--- config.mk ---
export PLATFORM = asap7
export DESIGN_NAME = gf_digit_serial_mult
export DESIGN_NICKNAME = d
export VERILOG_FILES = /design/src/rtl/gf_mult_pkg.sv /design/src/rtl/gf_digit_mac.sv /design/src/rtl/gf_digit_serial_mult.sv
export SDC_FILE = /design/constraint.sdc
export NUM_CORES = 1
export LEC_CHECK = 0
export BUFFER_PORTS_ARGS = -buffer_cell BUFx2_ASAP7_75t_R
export CAP_MARGIN = 20
export CORE_ASPECT_RATIO = 1.5
export CORE_MARGIN = 0.5
export CORE_UTILIZATION = 42
export CORNER = WC
export CTS_BUF_LIST = BUFx8_ASAP7_75t_R BUFx16f_ASAP7_75t_R
export CTS_CLUSTER_DIAMETER = 20
export DETAILED_ROUTE_END_ITERATION = 7
export HOLD_SLACK_MARGIN = 2.0
export PLACE_DENSITY = 0.71
export SYNTH_ARGS = -nofsm -noshare
export SYNTH_HDL_FRONTEND = slang
export SYNTH_SLANG_ARGS = --single-unit
--- constraint.sdc ---
# times in ps, capacitances in fF
create_clock -name clk -period 2750 [get_ports clk]
set_clock_uncertainty 10 [all_clocks]
set_input_delay 137.5 -clock clk [delete_from_list [all_inputs] [get_ports clk]]
set_output_delay 137.5 -clock clk [all_outputs]
set_load 1 [all_outputs]
--- src/rtl/gf_mult_pkg.sv ---
// Shared types for the digit-serial GF(2)[x] / integer multiplier.
// FSM state encoding and product-mode selector values.
package gf_mult_pkg;

   typedef enum logic [1:0] {
      IDLE,
      BUSY,
      DONE
   } state_t;

   localparam logic GF_MODE_CLMUL = 1'b1;
   localparam logic GF_MODE_INT   = 1'b0;

endpackage

--- src/rtl/gf_digit_mac.sv ---
// One digit step: partial product of a by a DIGIT_WIDTH slice of b,
// shifted into place and folded into the accumulator (XOR or add).
module gf_digit_mac
   import gf_mult_pkg::*;
#(
   parameter int DATA_WIDTH  = 32,
   parameter int DIGIT_WIDTH = 4,
   parameter int IDX_W       = 3
) (
   input  logic [DATA_WIDTH-1:0]   a,
   input  logic [DIGIT_WIDTH-1:0]  digit,
   input  logic [2*DATA_WIDTH-1:0] acc,
   input  logic [IDX_W-1:0]        shift,
   input  logic                    gf_option,
   output logic [2*DATA_WIDTH-1:0] next_acc
);

   localparam int PW = 2 * DATA_WIDTH;
   localparam int SW = $clog2(PW) + 1;

   logic [PW-1:0] row;
   logic [PW-1:0] pp_x;
   logic [PW-1:0] pp_i;
   logic [SW-1:0] amt;

   always_comb begin
      row  = '0;
      pp_x = '0;
      pp_i = '0;
      for (int j = 0; j < DIGIT_WIDTH; j++) begin
         row = {{DATA_WIDTH{1'b0}}, a} << j;
         if (digit[j]) begin
            pp_x = pp_x ^ row;
            pp_i = pp_i + row;
         end
      end
      amt = SW'(shift) * SW'(DIGIT_WIDTH);
      // Digit products never exceed PW bits, so the add cannot wrap.
      if (gf_option == GF_MODE_CLMUL) begin
         next_acc = acc ^ (pp_x << amt);
      end else begin
         next_acc = acc + (pp_i << amt);
      end
   end

endmodule

--- src/rtl/gf_digit_serial_mult.sv ---
// Digit-serial carry-less / unsigned multiplier, LSB digit of b first,
// returning the full unreduced 2*DATA_WIDTH-bit product over valid/ready.
module gf_digit_serial_mult
   import gf_mult_pkg::*;
#(
   parameter int DATA_WIDTH  = 32,
   parameter int DIGIT_WIDTH = 4
) (
   input  logic                    clk,
   input  logic                    rst_n,
   input  logic                    in_valid,
   output logic                    in_ready,
   input  logic                    gf_option,
   input  logic [DATA_WIDTH-1:0]   a,
   input  logic [DATA_WIDTH-1:0]   b,
   output logic                    out_valid,
   input  logic                    out_ready,
   output logic [2*DATA_WIDTH-1:0] out,
   output logic                    busy
);

   localparam int NDIG  = DATA_WIDTH / DIGIT_WIDTH;
   localparam int IDX_W = (NDIG > 1) ? $clog2(NDIG) : 1;
   localparam logic [IDX_W-1:0] LAST = IDX_W'(NDIG - 1);

   generate
      if (DATA_WIDTH < 2 || DIGIT_WIDTH < 1 ||
          (DATA_WIDTH % DIGIT_WIDTH) != 0) begin : g_bad_cfg
         $error("DIGIT_WIDTH must divide DATA_WIDTH (>= 2)");
      end
   endgenerate

   state_t                  state_q;
   state_t                  state_d;
   logic [IDX_W-1:0]        k_q;
   logic [DATA_WIDTH-1:0]   a_q;
   logic [DATA_WIDTH-1:0]   b_q;
   logic                    mode_q;
   logic [2*DATA_WIDTH-1:0] acc_q;
   logic [2*DATA_WIDTH-1:0] acc_d;
   logic                    accept;

   assign accept = in_valid && in_ready;

   gf_digit_mac #(
      .DATA_WIDTH (DATA_WIDTH),
      .DIGIT_WIDTH(DIGIT_WIDTH),
      .IDX_W      (IDX_W)
   ) u_mac (
      .a        (a_q),
      .digit    (b_q[DIGIT_WIDTH-1:0]),
      .acc      (acc_q),
      .shift    (k_q),
      .gf_option(mode_q),
      .next_acc (acc_d)
   );

   always_comb begin
      state_d   = state_q;
      in_ready  = 1'b0;
      out_valid = 1'b0;
      busy      = 1'b0;
      unique case (state_q)
         IDLE: begin
            in_ready = 1'b1;
            if (in_valid) state_d = BUSY;
         end
         BUSY: begin
            busy = 1'b1;
            if (k_q == LAST) state_d = DONE;
         end
         DONE: begin
            out_valid = 1'b1;
            if (out_ready) state_d = IDLE;
         end
         default: state_d = IDLE;
      endcase
   end

   always_ff @(posedge clk or negedge rst_n) begin
      if (!rst_n) begin
         state_q <= IDLE;
         k_q     <= '0;
         a_q     <= '0;
         b_q     <= '0;
         mode_q  <= GF_MODE_INT;
         acc_q   <= '0;
      end else begin
         state_q <= state_d;
         if (accept) begin
            a_q    <= a;
            b_q    <= b;
            mode_q <= gf_option;
            acc_q  <= '0;
            k_q    <= '0;
         end else if (state_q == BUSY) begin
            // b is shifted down so the active digit is always at bit 0.
            acc_q <= acc_d;
            b_q   <= b_q >> DIGIT_WIDTH;
            k_q   <= (k_q == LAST) ? '0 : k_q + IDX_W'(1);
         end
      end
   end

   assign out = (state_q == DONE) ? acc_q : '0;

endmodule

# After elaboration in Yosys (flattened, before gate mapping)
# Index checks and enable logic that the tools add are counted.
[totals]
register_bits = 134
in_bits = 69
out_inout_bits = 67
word_cells = 50
[op_classes]
add_sub_neg = 5
n_eq_ne = 6
shifts = 2
n_mux = 23
n_bitwise = 4
n_reduce_logical = 4
[ops]
columns = ["cell", "count"]
rows = [
  ["$mux W64", 10],
  ["$shl A64 B5 Y64", 2],
  ["$mux W32", 3],
  ["$add A64 B33 Y64", 1],
  ["$add A64 B34 Y64", 1],
  ["$add A64 B35 Y64", 1],
  ["$add A64 B64 Y64", 1],
  ["$xor A64 B33 Y64", 1],
  ["$xor A64 B34 Y64", 1],
  ["$xor A64 B35 Y64", 1],
  ["$xor A64 B64 Y64", 1],
  ["$mux W3", 3],
  ["$mux W2", 3],
  ["$pmux W2 S3", 1],
  ["$ne A2 B2 Y1 const B", 2],
  ["$add A3 B1 Y3 const B", 1],
  ["$eq A3 B3 Y1 const B", 1],
  ["$mux W1", 3],
  ["$reduce_and A3 Y1", 1],
  ["$eq A2 B1 Y1 const B", 1],
  ["$eq A2 B2 Y1 const B", 1],
  ["$logic_not A2 Y1", 1],
  ["$ne A2 B1 Y1 const B", 1],
  ["$reduce_bool A2 Y1", 1],
  ["$logic_and A1 B1 Y1", 1],
]

# Logic depth before layout (Yosys ltp)
# Gate-level depths: netlist of run 1.
[depth]
ltp_word = 12
depth_mapped = 52
ltp_nobuf = 44

# Cells and area by module
# A second synthesis of run 1 with hierarchy kept.
[hier_totals]
hier_cells = 3909
hier_area_um2 = 452.461
[by_module_without_submodules]
columns = ["mod", "n_inst", "cells_per_inst", "area_per_inst_um2", "seq_area_each_um2"]
rows = [
  ["gf_digit_mac", 1, 3274, 359.353, 0.000],
  ["gf_digit_serial_mult", 1, 635, 93.108, 50.797],
]

# Worst setup path after synthesis of run 1
# OpenSTA, ideal clock, no wires.
[synth_timing]
path_kind = "register to register"
from = "reg b_q[1]"
to = "reg acc_q[57]"
setup_time_ps = 35.8
arrival_time_ps = 2278.3
setup_slack_ps = 425.9
stages_incl_launch_ff = 51
n_path_buf = 9
period_less_slack_ps = 2324.1
path_cell_list = "DFFASRHQNx1 BUFx2 BUFx2 BUFx2 BUFx2 BUFx2 BUFx2 BUFx2 NOR2x1 NAND2x1 AOI21x1 FAx1 INVx1 FAx1 OA21x2 BUFx2 FAx1 INVx1 [... 15 more ...] AOI211x1 XNOR2x2 OA211x2 AO31x2 AO32x1 AO21x1 AND5x1 NOR2x1 OAI21x1 AO221x1 AO221x1 AO21x1 AO221x1 AOI221x1 OA21x2 XOR2x2 AO21x1 AO221x1"
[synth_between]
elab_chain_len = 10
word_cells_on_any_way = 17
cone_classes = "3 x add/sub; 2 x shift; 9 x mux; 3 x bitwise"
[synth_rtl]
columns = ["element", "line", "source"]
rows = [
  ["start: declaration", "gf_digit_serial_mult.sv:37", "logic [DATA_WIDTH-1:0] b_q;"],
  ["start signal: assignment", "gf_digit_serial_mult.sv:99", "b_q <= b_q >> DIGIT_WIDTH;"],
  ["$mux W64", "gf_digit_mac.sv:32", "if (digit[j]) begin"],
  ["$add A64 B34 Y64 / $xor A64 B34 Y64 (equally long branches)", "gf_digit_mac.sv:34, gf_digit_mac.sv:33", ""],
  ["$mux W64", "gf_digit_mac.sv:32", ""],
  ["$add A64 B35 Y64 / $xor A64 B35 Y64 (equally long branches)", "gf_digit_mac.sv:34, gf_digit_mac.sv:33", ""],
  ["$mux W64", "gf_digit_mac.sv:32", ""],
  ["$shl A64 B5 Y64 (on tied branches)", "gf_digit_mac.sv:42, gf_digit_mac.sv:40", ""],
  ["$add A64 B64 Y64 / $xor A64 B64 Y64 (equally long branches)", "gf_digit_mac.sv:42, gf_digit_mac.sv:40", ""],
  ["$mux W64 (*)", "gf_digit_mac.sv:39", "if (gf_option == GF_MODE_CLMUL) begin"],
  ["$mux W64 (*)", "gf_digit_serial_mult.sv:96", "end else if (state_q == BUSY) begin"],
  ["$mux W64 (*)", "gf_digit_serial_mult.sv:90", "if (accept) begin"],
  ["end signal: assignment", "gf_digit_serial_mult.sv:87", "acc_q <= '0;"],
  ["end signal: assignment", "gf_digit_serial_mult.sv:94", "acc_q <= '0;"],
  ["end signal: assignment", "gf_digit_serial_mult.sv:98", "acc_q <= acc_d;"],
  ["end: declaration", "gf_digit_serial_mult.sv:39", "logic [2*DATA_WIDTH-1:0] acc_q;"],
]
# Mark *: on every way between the ends. The rest lies on a longest branch, timed or not. The select of a mux whose other input is x is not followed.
# A chain may end at the register's enable or synchronous reset.

# Worst setup path in the final report of run 1
[layout_timing]
from = "reg a_q[3]"
to = "reg acc_q[57]"
[layout_between]
elab_chain_len = 12
word_cells_on_any_way = 18
cone_classes = "4 x add/sub; 2 x shift; 9 x mux; 3 x bitwise"
[layout_rtl]
columns = ["element", "line", "source"]
rows = [
  ["start: declaration", "gf_digit_serial_mult.sv:36", "logic [DATA_WIDTH-1:0] a_q;"],
  ["start signal: assignment", "gf_digit_serial_mult.sv:84", "a_q <= '0;"],
  ["start signal: assignment", "gf_digit_serial_mult.sv:91", "a_q <= a;"],
  ["$mux W32", "gf_digit_mac.sv:32", ""],
  ["$add A64 B33 Y64", "gf_digit_mac.sv:34", "pp_i = pp_i + row;"],
  ["$mux W64", "gf_digit_mac.sv:32", ""],
  ["$add A64 B34 Y64", "gf_digit_mac.sv:34", ""],
  ["$mux W64", "gf_digit_mac.sv:32", ""],
  ["$add A64 B35 Y64", "gf_digit_mac.sv:34", ""],
  ["$mux W64", "gf_digit_mac.sv:32", ""],
  ["$shl A64 B5 Y64", "gf_digit_mac.sv:42", "next_acc = acc + (pp_i << amt);"],
  ["$add A64 B64 Y64", "gf_digit_mac.sv:42", ""],
  ["$mux W64 (*)", "gf_digit_mac.sv:39", ""],
  ["$mux W64 (*)", "gf_digit_serial_mult.sv:96", ""],
  ["$mux W64 (*)", "gf_digit_serial_mult.sv:90", ""],
]
# Marks and branches as above.

==> impl_results.md, run 1 <==
- Crit-path max cell delay: 90 ps
- Setup violators final: 0
- Gr ovfl total: 0
- Fillcell total: 5,950
- CP Capture Type: flop
- First-pass GRT wire length: 19,850 um
- Mapped Cells: 4,153
- Tcrit/Tclk final: 84.79%
- Area leader, netlist: DFFASRHQNx1
- Worst-Margin Slew: roughly 250 ps
- Io pins: 136
- Vias: approximately 40k
- CTS clk-pin slew, worst paths: ~21 ps
- Relative slew margins: 20.95%
- Core footprint: roughly 1100 sq um
- Top cell family by delay on the critical path: compound AO/OA/AOI/OAI gates
- Routed Antenna Nets: 0
- H-Tree Depth: 4
- RSZ-0062 raised after global routing: no
- Period minus WS final: about 2300 ps
- Die W: 28.48 um
- Worst Path Buf+Inv: 7
- Cell repeated most along the worst path: INVx1
- Clock latency on the worst-skew pair: 131 ps
- Slowest stage cell on the critical path: FAx1
- GRT Total Usage: a little over an eighth
- Die Y: 42.22 um
- Initial Util: 42.25%
- Placer congestion estimate: 0.6356
- Endpoints failing hold: 0
- Hold buffer count at cts: 2
- XOR/XNOR Fraction of Synth Area: 9.830%
- CTS Root Cell: BUFx8
- Yosys warns: 1
- Area of the die: 1202 sq um
- Commonest cells after routing, fill and taps aside: AO21x1, AND2x2, NAND2x1, XNOR2x2, NOR2x1
- DP Wirelength: 10,790 um
- Cell area after synthesis: between 400 and 500 sq um
- Max-cap violations: 0
- Main area contributors after synthesis: DFFASRHQNx1, XNOR2x2, AO21x1
- Maximum root-to-sink buffer count: 2
- Setup TNS: 0 ps
- CTS sink count: 134
- Critical path class: reg2reg
- Largest net degree at the start of global routing: 79
- Post-CTS sizing: 0
- Post-synth top flop: DFFASRHQNx1
- Cts bufs inserted: 17
- Share of cells above drive strength 1: between 30% and 40%
- Synth Register Bits: 134
- Distinct cells, synth: 52
- Average cell area after synthesis: 0.1145 sq um
- Status: finished clean
- Hold WC Path Type: in2async
- WHS: 22.58 ps
- Slew Viols, Final: 0
- Vias per inst: 8.854
- CP startpoint kind: flop
- Sequential area share after synthesis: between 10% and 20%
- Routed len/inst: 2.936 um
- Setup bufs post-CTS: 0
- Most common cell after layout, fill and taps aside: AO21x1
- Highest Clock Rate: 0.4288 GHz
- Vias in the first global route: roughly 36k
- Top fanout value on the critical path: 21
- PortBufs: 135
- Ys async rst share: 100.0%
- CTS tree: done
- ANT cells: 0
- # nets final: around 4.2k
- Top-area cell type share of the netlist area: between 10% and 20%
- First-iteration detailed-routing DRC count: 993
- Drt drc: 0
- Simple-gate share of the synthesized area: between 30% and 40%
- Worst EP arrival: 2414 ps
- Area growth syn-to-layout: 3.087%
- Compound-Gate Fraction of Synth Area: 36.55%
- Post-synthesis adder-cell area fraction: 2.584%
- WL final: 13,390 um
- Num rows: 152
- Req. time, crit path: 2832 ps
- Pre-Repair DR Iteration Count: 4
- Largest family of logic cells by synthesized area: compound AO/OA/AOI/OAI gates
[worst reg2reg max path: cells and delay by family (launching register included)]
family | cells | stage delay (ps)
compound gates | 24 | 1116
xor+xnor | 2 | 113
fa+ha+maj | 5 | 299
buf+inv | 7 | 347
flops | 1 | 79
simple gates | 6 | 335
[cells in the mapped netlist, drive strengths merged, types with 3 or more instances]
cell         n
AND2       283
AND3       229
AND4        69
AND5        27
AO21       396
AO211       44
AO22        32
AO221       55
AO31        37
AO32        80
AOI21       93
AOI211      47
AOI22       29
AOI221      19
BUF        343
DFFASRHQN  134
FA          12
INV        202
MAJ         75
NAND2      283
NAND3       46
NOR2       238
NOR3        35
OA21       219
OA211      130
OA22        39
OA221        8
OA222        3
OA31        39
OA33         3
OAI21      118
OAI22       20
OR2        193
OR3        168
OR4         92
OR5         19
XNOR2      260
XOR2        31
[routing by layer]
layer	vias up	wire (um)	global-route usage, %
M1	14979	-	-
M2	22479	4356	26.96
M3	2575	7222	29.42
M4	355	1060	1.362
M5	2	751	5.223
M6	0	1	0
M7	-	0	0
[flip-flops by register name, summed over array words and instances, names as in the netlist]
signal and cells:
a_q 32, k_q 3, b_q 32, state_q 2, mode_q 1, acc_q 64
[logic make-up (layout without fill, tap and decap cells)]
| logic type | count (synthesis) | count (layout) |
|---|---|---|
| AO/OA/AOI/OAI | 1413 | 1413 |
| XOR/XNOR | 291 | 291 |
| adder cells (fa/ha/maj) | 87 | 87 |
| buffers and inverters | 545 | 440 |
| flip-flops | 134 | 134 |
| other | 1 | 134 |
| AND/OR/NAND/NOR | 1682 | 1682 |
[final cells by class]
type                       instances  area [sq um]  area share [%]
tap                              381         11.11           2.266
timing repair buffer             206         15.95           3.253
clock inverter                    14         2.056          0.4193
clock buffer                      18         5.482           1.118
sequential                       134         50.80           10.36
tie                              134         5.861           1.195
inverter                         202         9.054           1.847
multi-input combinational       3473         390.0           79.54
[path summary, 6_finish.rpt]
kind                            startpoint         to  slack, ps  cells after the start
max in group asynchronous            rst_n     a_q[4]       2511                      3
worst max-delay path                a_q[3]  acc_q[57]        418                     44
worst min register to register   acc_q[13]  acc_q[13]         74                      1
min in group clk                     b[28]    b_q[28]         29                      2
worst min-delay path                 rst_n    b_q[25]         23                      2
worst max register to register      a_q[3]  acc_q[57]        418                     44
[through the flow]
stage / setup WS (ps) / utilization [%] / instances / area, sq um
after floorplan: 425.9 / - / 4286 / 481.5
after global placement: 464.8 / 42.87 / 4528 / 482.7
after detailed placement: 437.6 / 42.87 / 4528 / 482.7
after CTS: 432.4 / 43.55 / 4562 / 490.3
after global routing: 339.7 / 43.55 / 4562 / 490.3
final: 418.1 / 43.55 / 4562 / 490.3
Power of run 1 is not shown: default switching activity piles up to over one toggle a cycle in this logic, so the estimate is an artifact.
==> run 2: changes to the inputs <==
- clock period: 2750 -> 2300 ps (I/O delays scaled with it)
==> run 2 against run 1 <==
Net effect:
- clock-buffer cell count is 1 lower
- sequential cell count unchanged
- utilization up 0.32 points
- via count is 0.71% higher
- sequential share of layout area down 0.075 points
- maximum frequency grew 4.9%
- cell count is 0.48% higher
- wire length is 1.0% higher
- worst hold slack worse by 11 ps
- register-to-register slack worse by 340 ps
- setup slack lost 340 ps
- die area unchanged
- largest cell class unchanged
==> impl_results.md, run 2 (synthesis results as in run 1) <==
- Status: finished clean
- WL final: 13,530 um
- Largest register FFs: 64
- Area of the die: roughly 1200 sq um
- CP startpoint kind: flop
- Num rows: 152
- Top fanout value on the critical path: 62
- CTS tree: done
- GRT Total Usage: 13.17%
- Critical path class: reg2reg
- Fillcell total: 5,957
- Placed cell count: 4,537
- Relative slew margins: 20.60%
- RSZ-0062 raised after global routing: no
- Vias in the first global route: 35.35k
- M3 Track Usage GR: ~29%
- Slowest stage cell on the critical path: BUFx5
- Share of cells above drive strength 1: 38.95%
- Crit-path max cell delay: ~130 ps
- Req. time, crit path: ~2400 ps
- Worst EP arrival: 2309 ps
- Routed Antenna Nets: 0
- Most Used Layer, Global Route: M3
- Die W: 28.48 um
- Initial Util: 42.25%
- Final cell count without fillers: around 4.6k
- Cts bufs inserted: 17
- Die Y: 42.22 um
- ANT cells: 0
- Largest net degree at the start of global routing: 74
- CP startpoint: b_q[0]
- # nets final: 4,271
- H-Tree Depth: 4
- Pre-Repair DR Iteration Count: 4
- Worst setup endpoint: acc_q[57]
- Clock latency on the worst-skew pair: 141 ps
- M4 Use GR: ~1.6%
- Reg2reg setup slack: 78 ps
- Worst-Margin Slew: 254.1 ps
- Vias: 40.68k
- CTS Root Cell: BUFx8
- Setup TNS: 0 ps
- Hold WC Path Type: in2async
- Fin util: roughly 44%
- Endpoints failing hold: 0
- Tcrit/Tclk final: about 97%
- CTS clk-pin slew, worst paths: 23 ps
- CTS sink count: 134
- Most common cell after layout, fill and taps aside: AO21x1
- R2r startpoint: b_q[0]
- Reg2reg path depth: 36
- Top flop regs: acc_q (64), a_q (32), b_q (32)
- Highest Clock Rate: 0.4501 GHz
- Maximum root-to-sink buffer count: 2
- DP Wirelength: around 11,000 um
- Gr ovfl total: 0
- Area growth syn-to-layout: 3.841%
- Period minus WS final: about 2200 ps
- Vias per inst: 8.873
- Core footprint: 1126 sq um
- PortBufs: 135
- Commonest cells after routing, fill and taps aside: AO21x1, AND2x2, NAND2x1, XNOR2x2, NOR2x1
- Max-cap violations: 0
- GR Layer Usage M2: 27.81%
- Slew Viols, Final: 0
- First-pass GRT wire length: 19,970 um
- Routed len/inst: 2.951 um
- First-iteration detailed-routing DRC count: 1,262
- Most flop-heavy register: acc_q
- Placer congestion estimate: 0.6480
- CP Capture Type: flop
- Io pins: between 100 and 150
- Drt drc: 0
- Setup violators final: 0
- FF-to-FF End: acc_q[57]
-- run 2: timing repair --
| action | 4_1_cts | 5_1_grt |
|---|---|---|
| resized for setup | 0 | 2 |
| setup buffers | 0 | 1 |
| hold buffers | 13 | 1 |
| endpoints found under the setup margin | 0 | 5 |
| hold endpoints to repair | 52 | 1 |
-- run 2: worst max-delay path, delay by kind of cell, from the launching register on --
family / cells / cell delay, ps
buffers and inverters: 3 / 279
flip-flops: 1 / 93
AND/OR/NAND/NOR: 11 / 588
XOR/XNOR: 4 / 238
AO/OA/AOI/OAI: 18 / 906
-- run 2: area by class of cell --
cell class,count,area (sq um),share of cell area [%]
clock buffer,17,5.307,1.074
clock inverter,15,3.937,0.7970
inverter,202,9.083,1.839
multi-input combinational,3473,390.0,78.97
sequential,134,50.80,10.28
tap,381,11.11,2.249
tie,134,5.861,1.187
timing repair buffer,228,17.79,3.601
-- run 2: through the flow --
step	cell area (sq um)	hold slack [ps]	setup slack, ps
final	493.9	11.42	78.04
after global routing	493.9	7.632	6.047
after CTS	493.8	3.939	71.99
after detailed placement	483.6	74.63	73.15
after global placement	483.6	73.50	97.97
after floorplan	481.6	70.69	4.053
-- run 2: worst min path at each step --
stage,cells after the start,slack [ps],from,endpoint
6_report,3,11,rst_n,b_q[6]
3_3_place_gp,1,74,acc_q[13],acc_q[13]
2_1_floorplan,1,71,acc_q[13],acc_q[13]
5_1_grt,2,8,gf_option,mode_q
3_5_place_dp,1,75,acc_q[13],acc_q[13]
4_1_cts,2,4,a[24],a_q[24]
-- run 2: routing by layer --
metal	routed length [um]	part of all wire, %
M4	1125	8.3
M2	4453	33
M3	7237	53
M7	12	0.089
M6	2	0.015
M5	699	5.2
Power of run 2 is left out for the same reason.
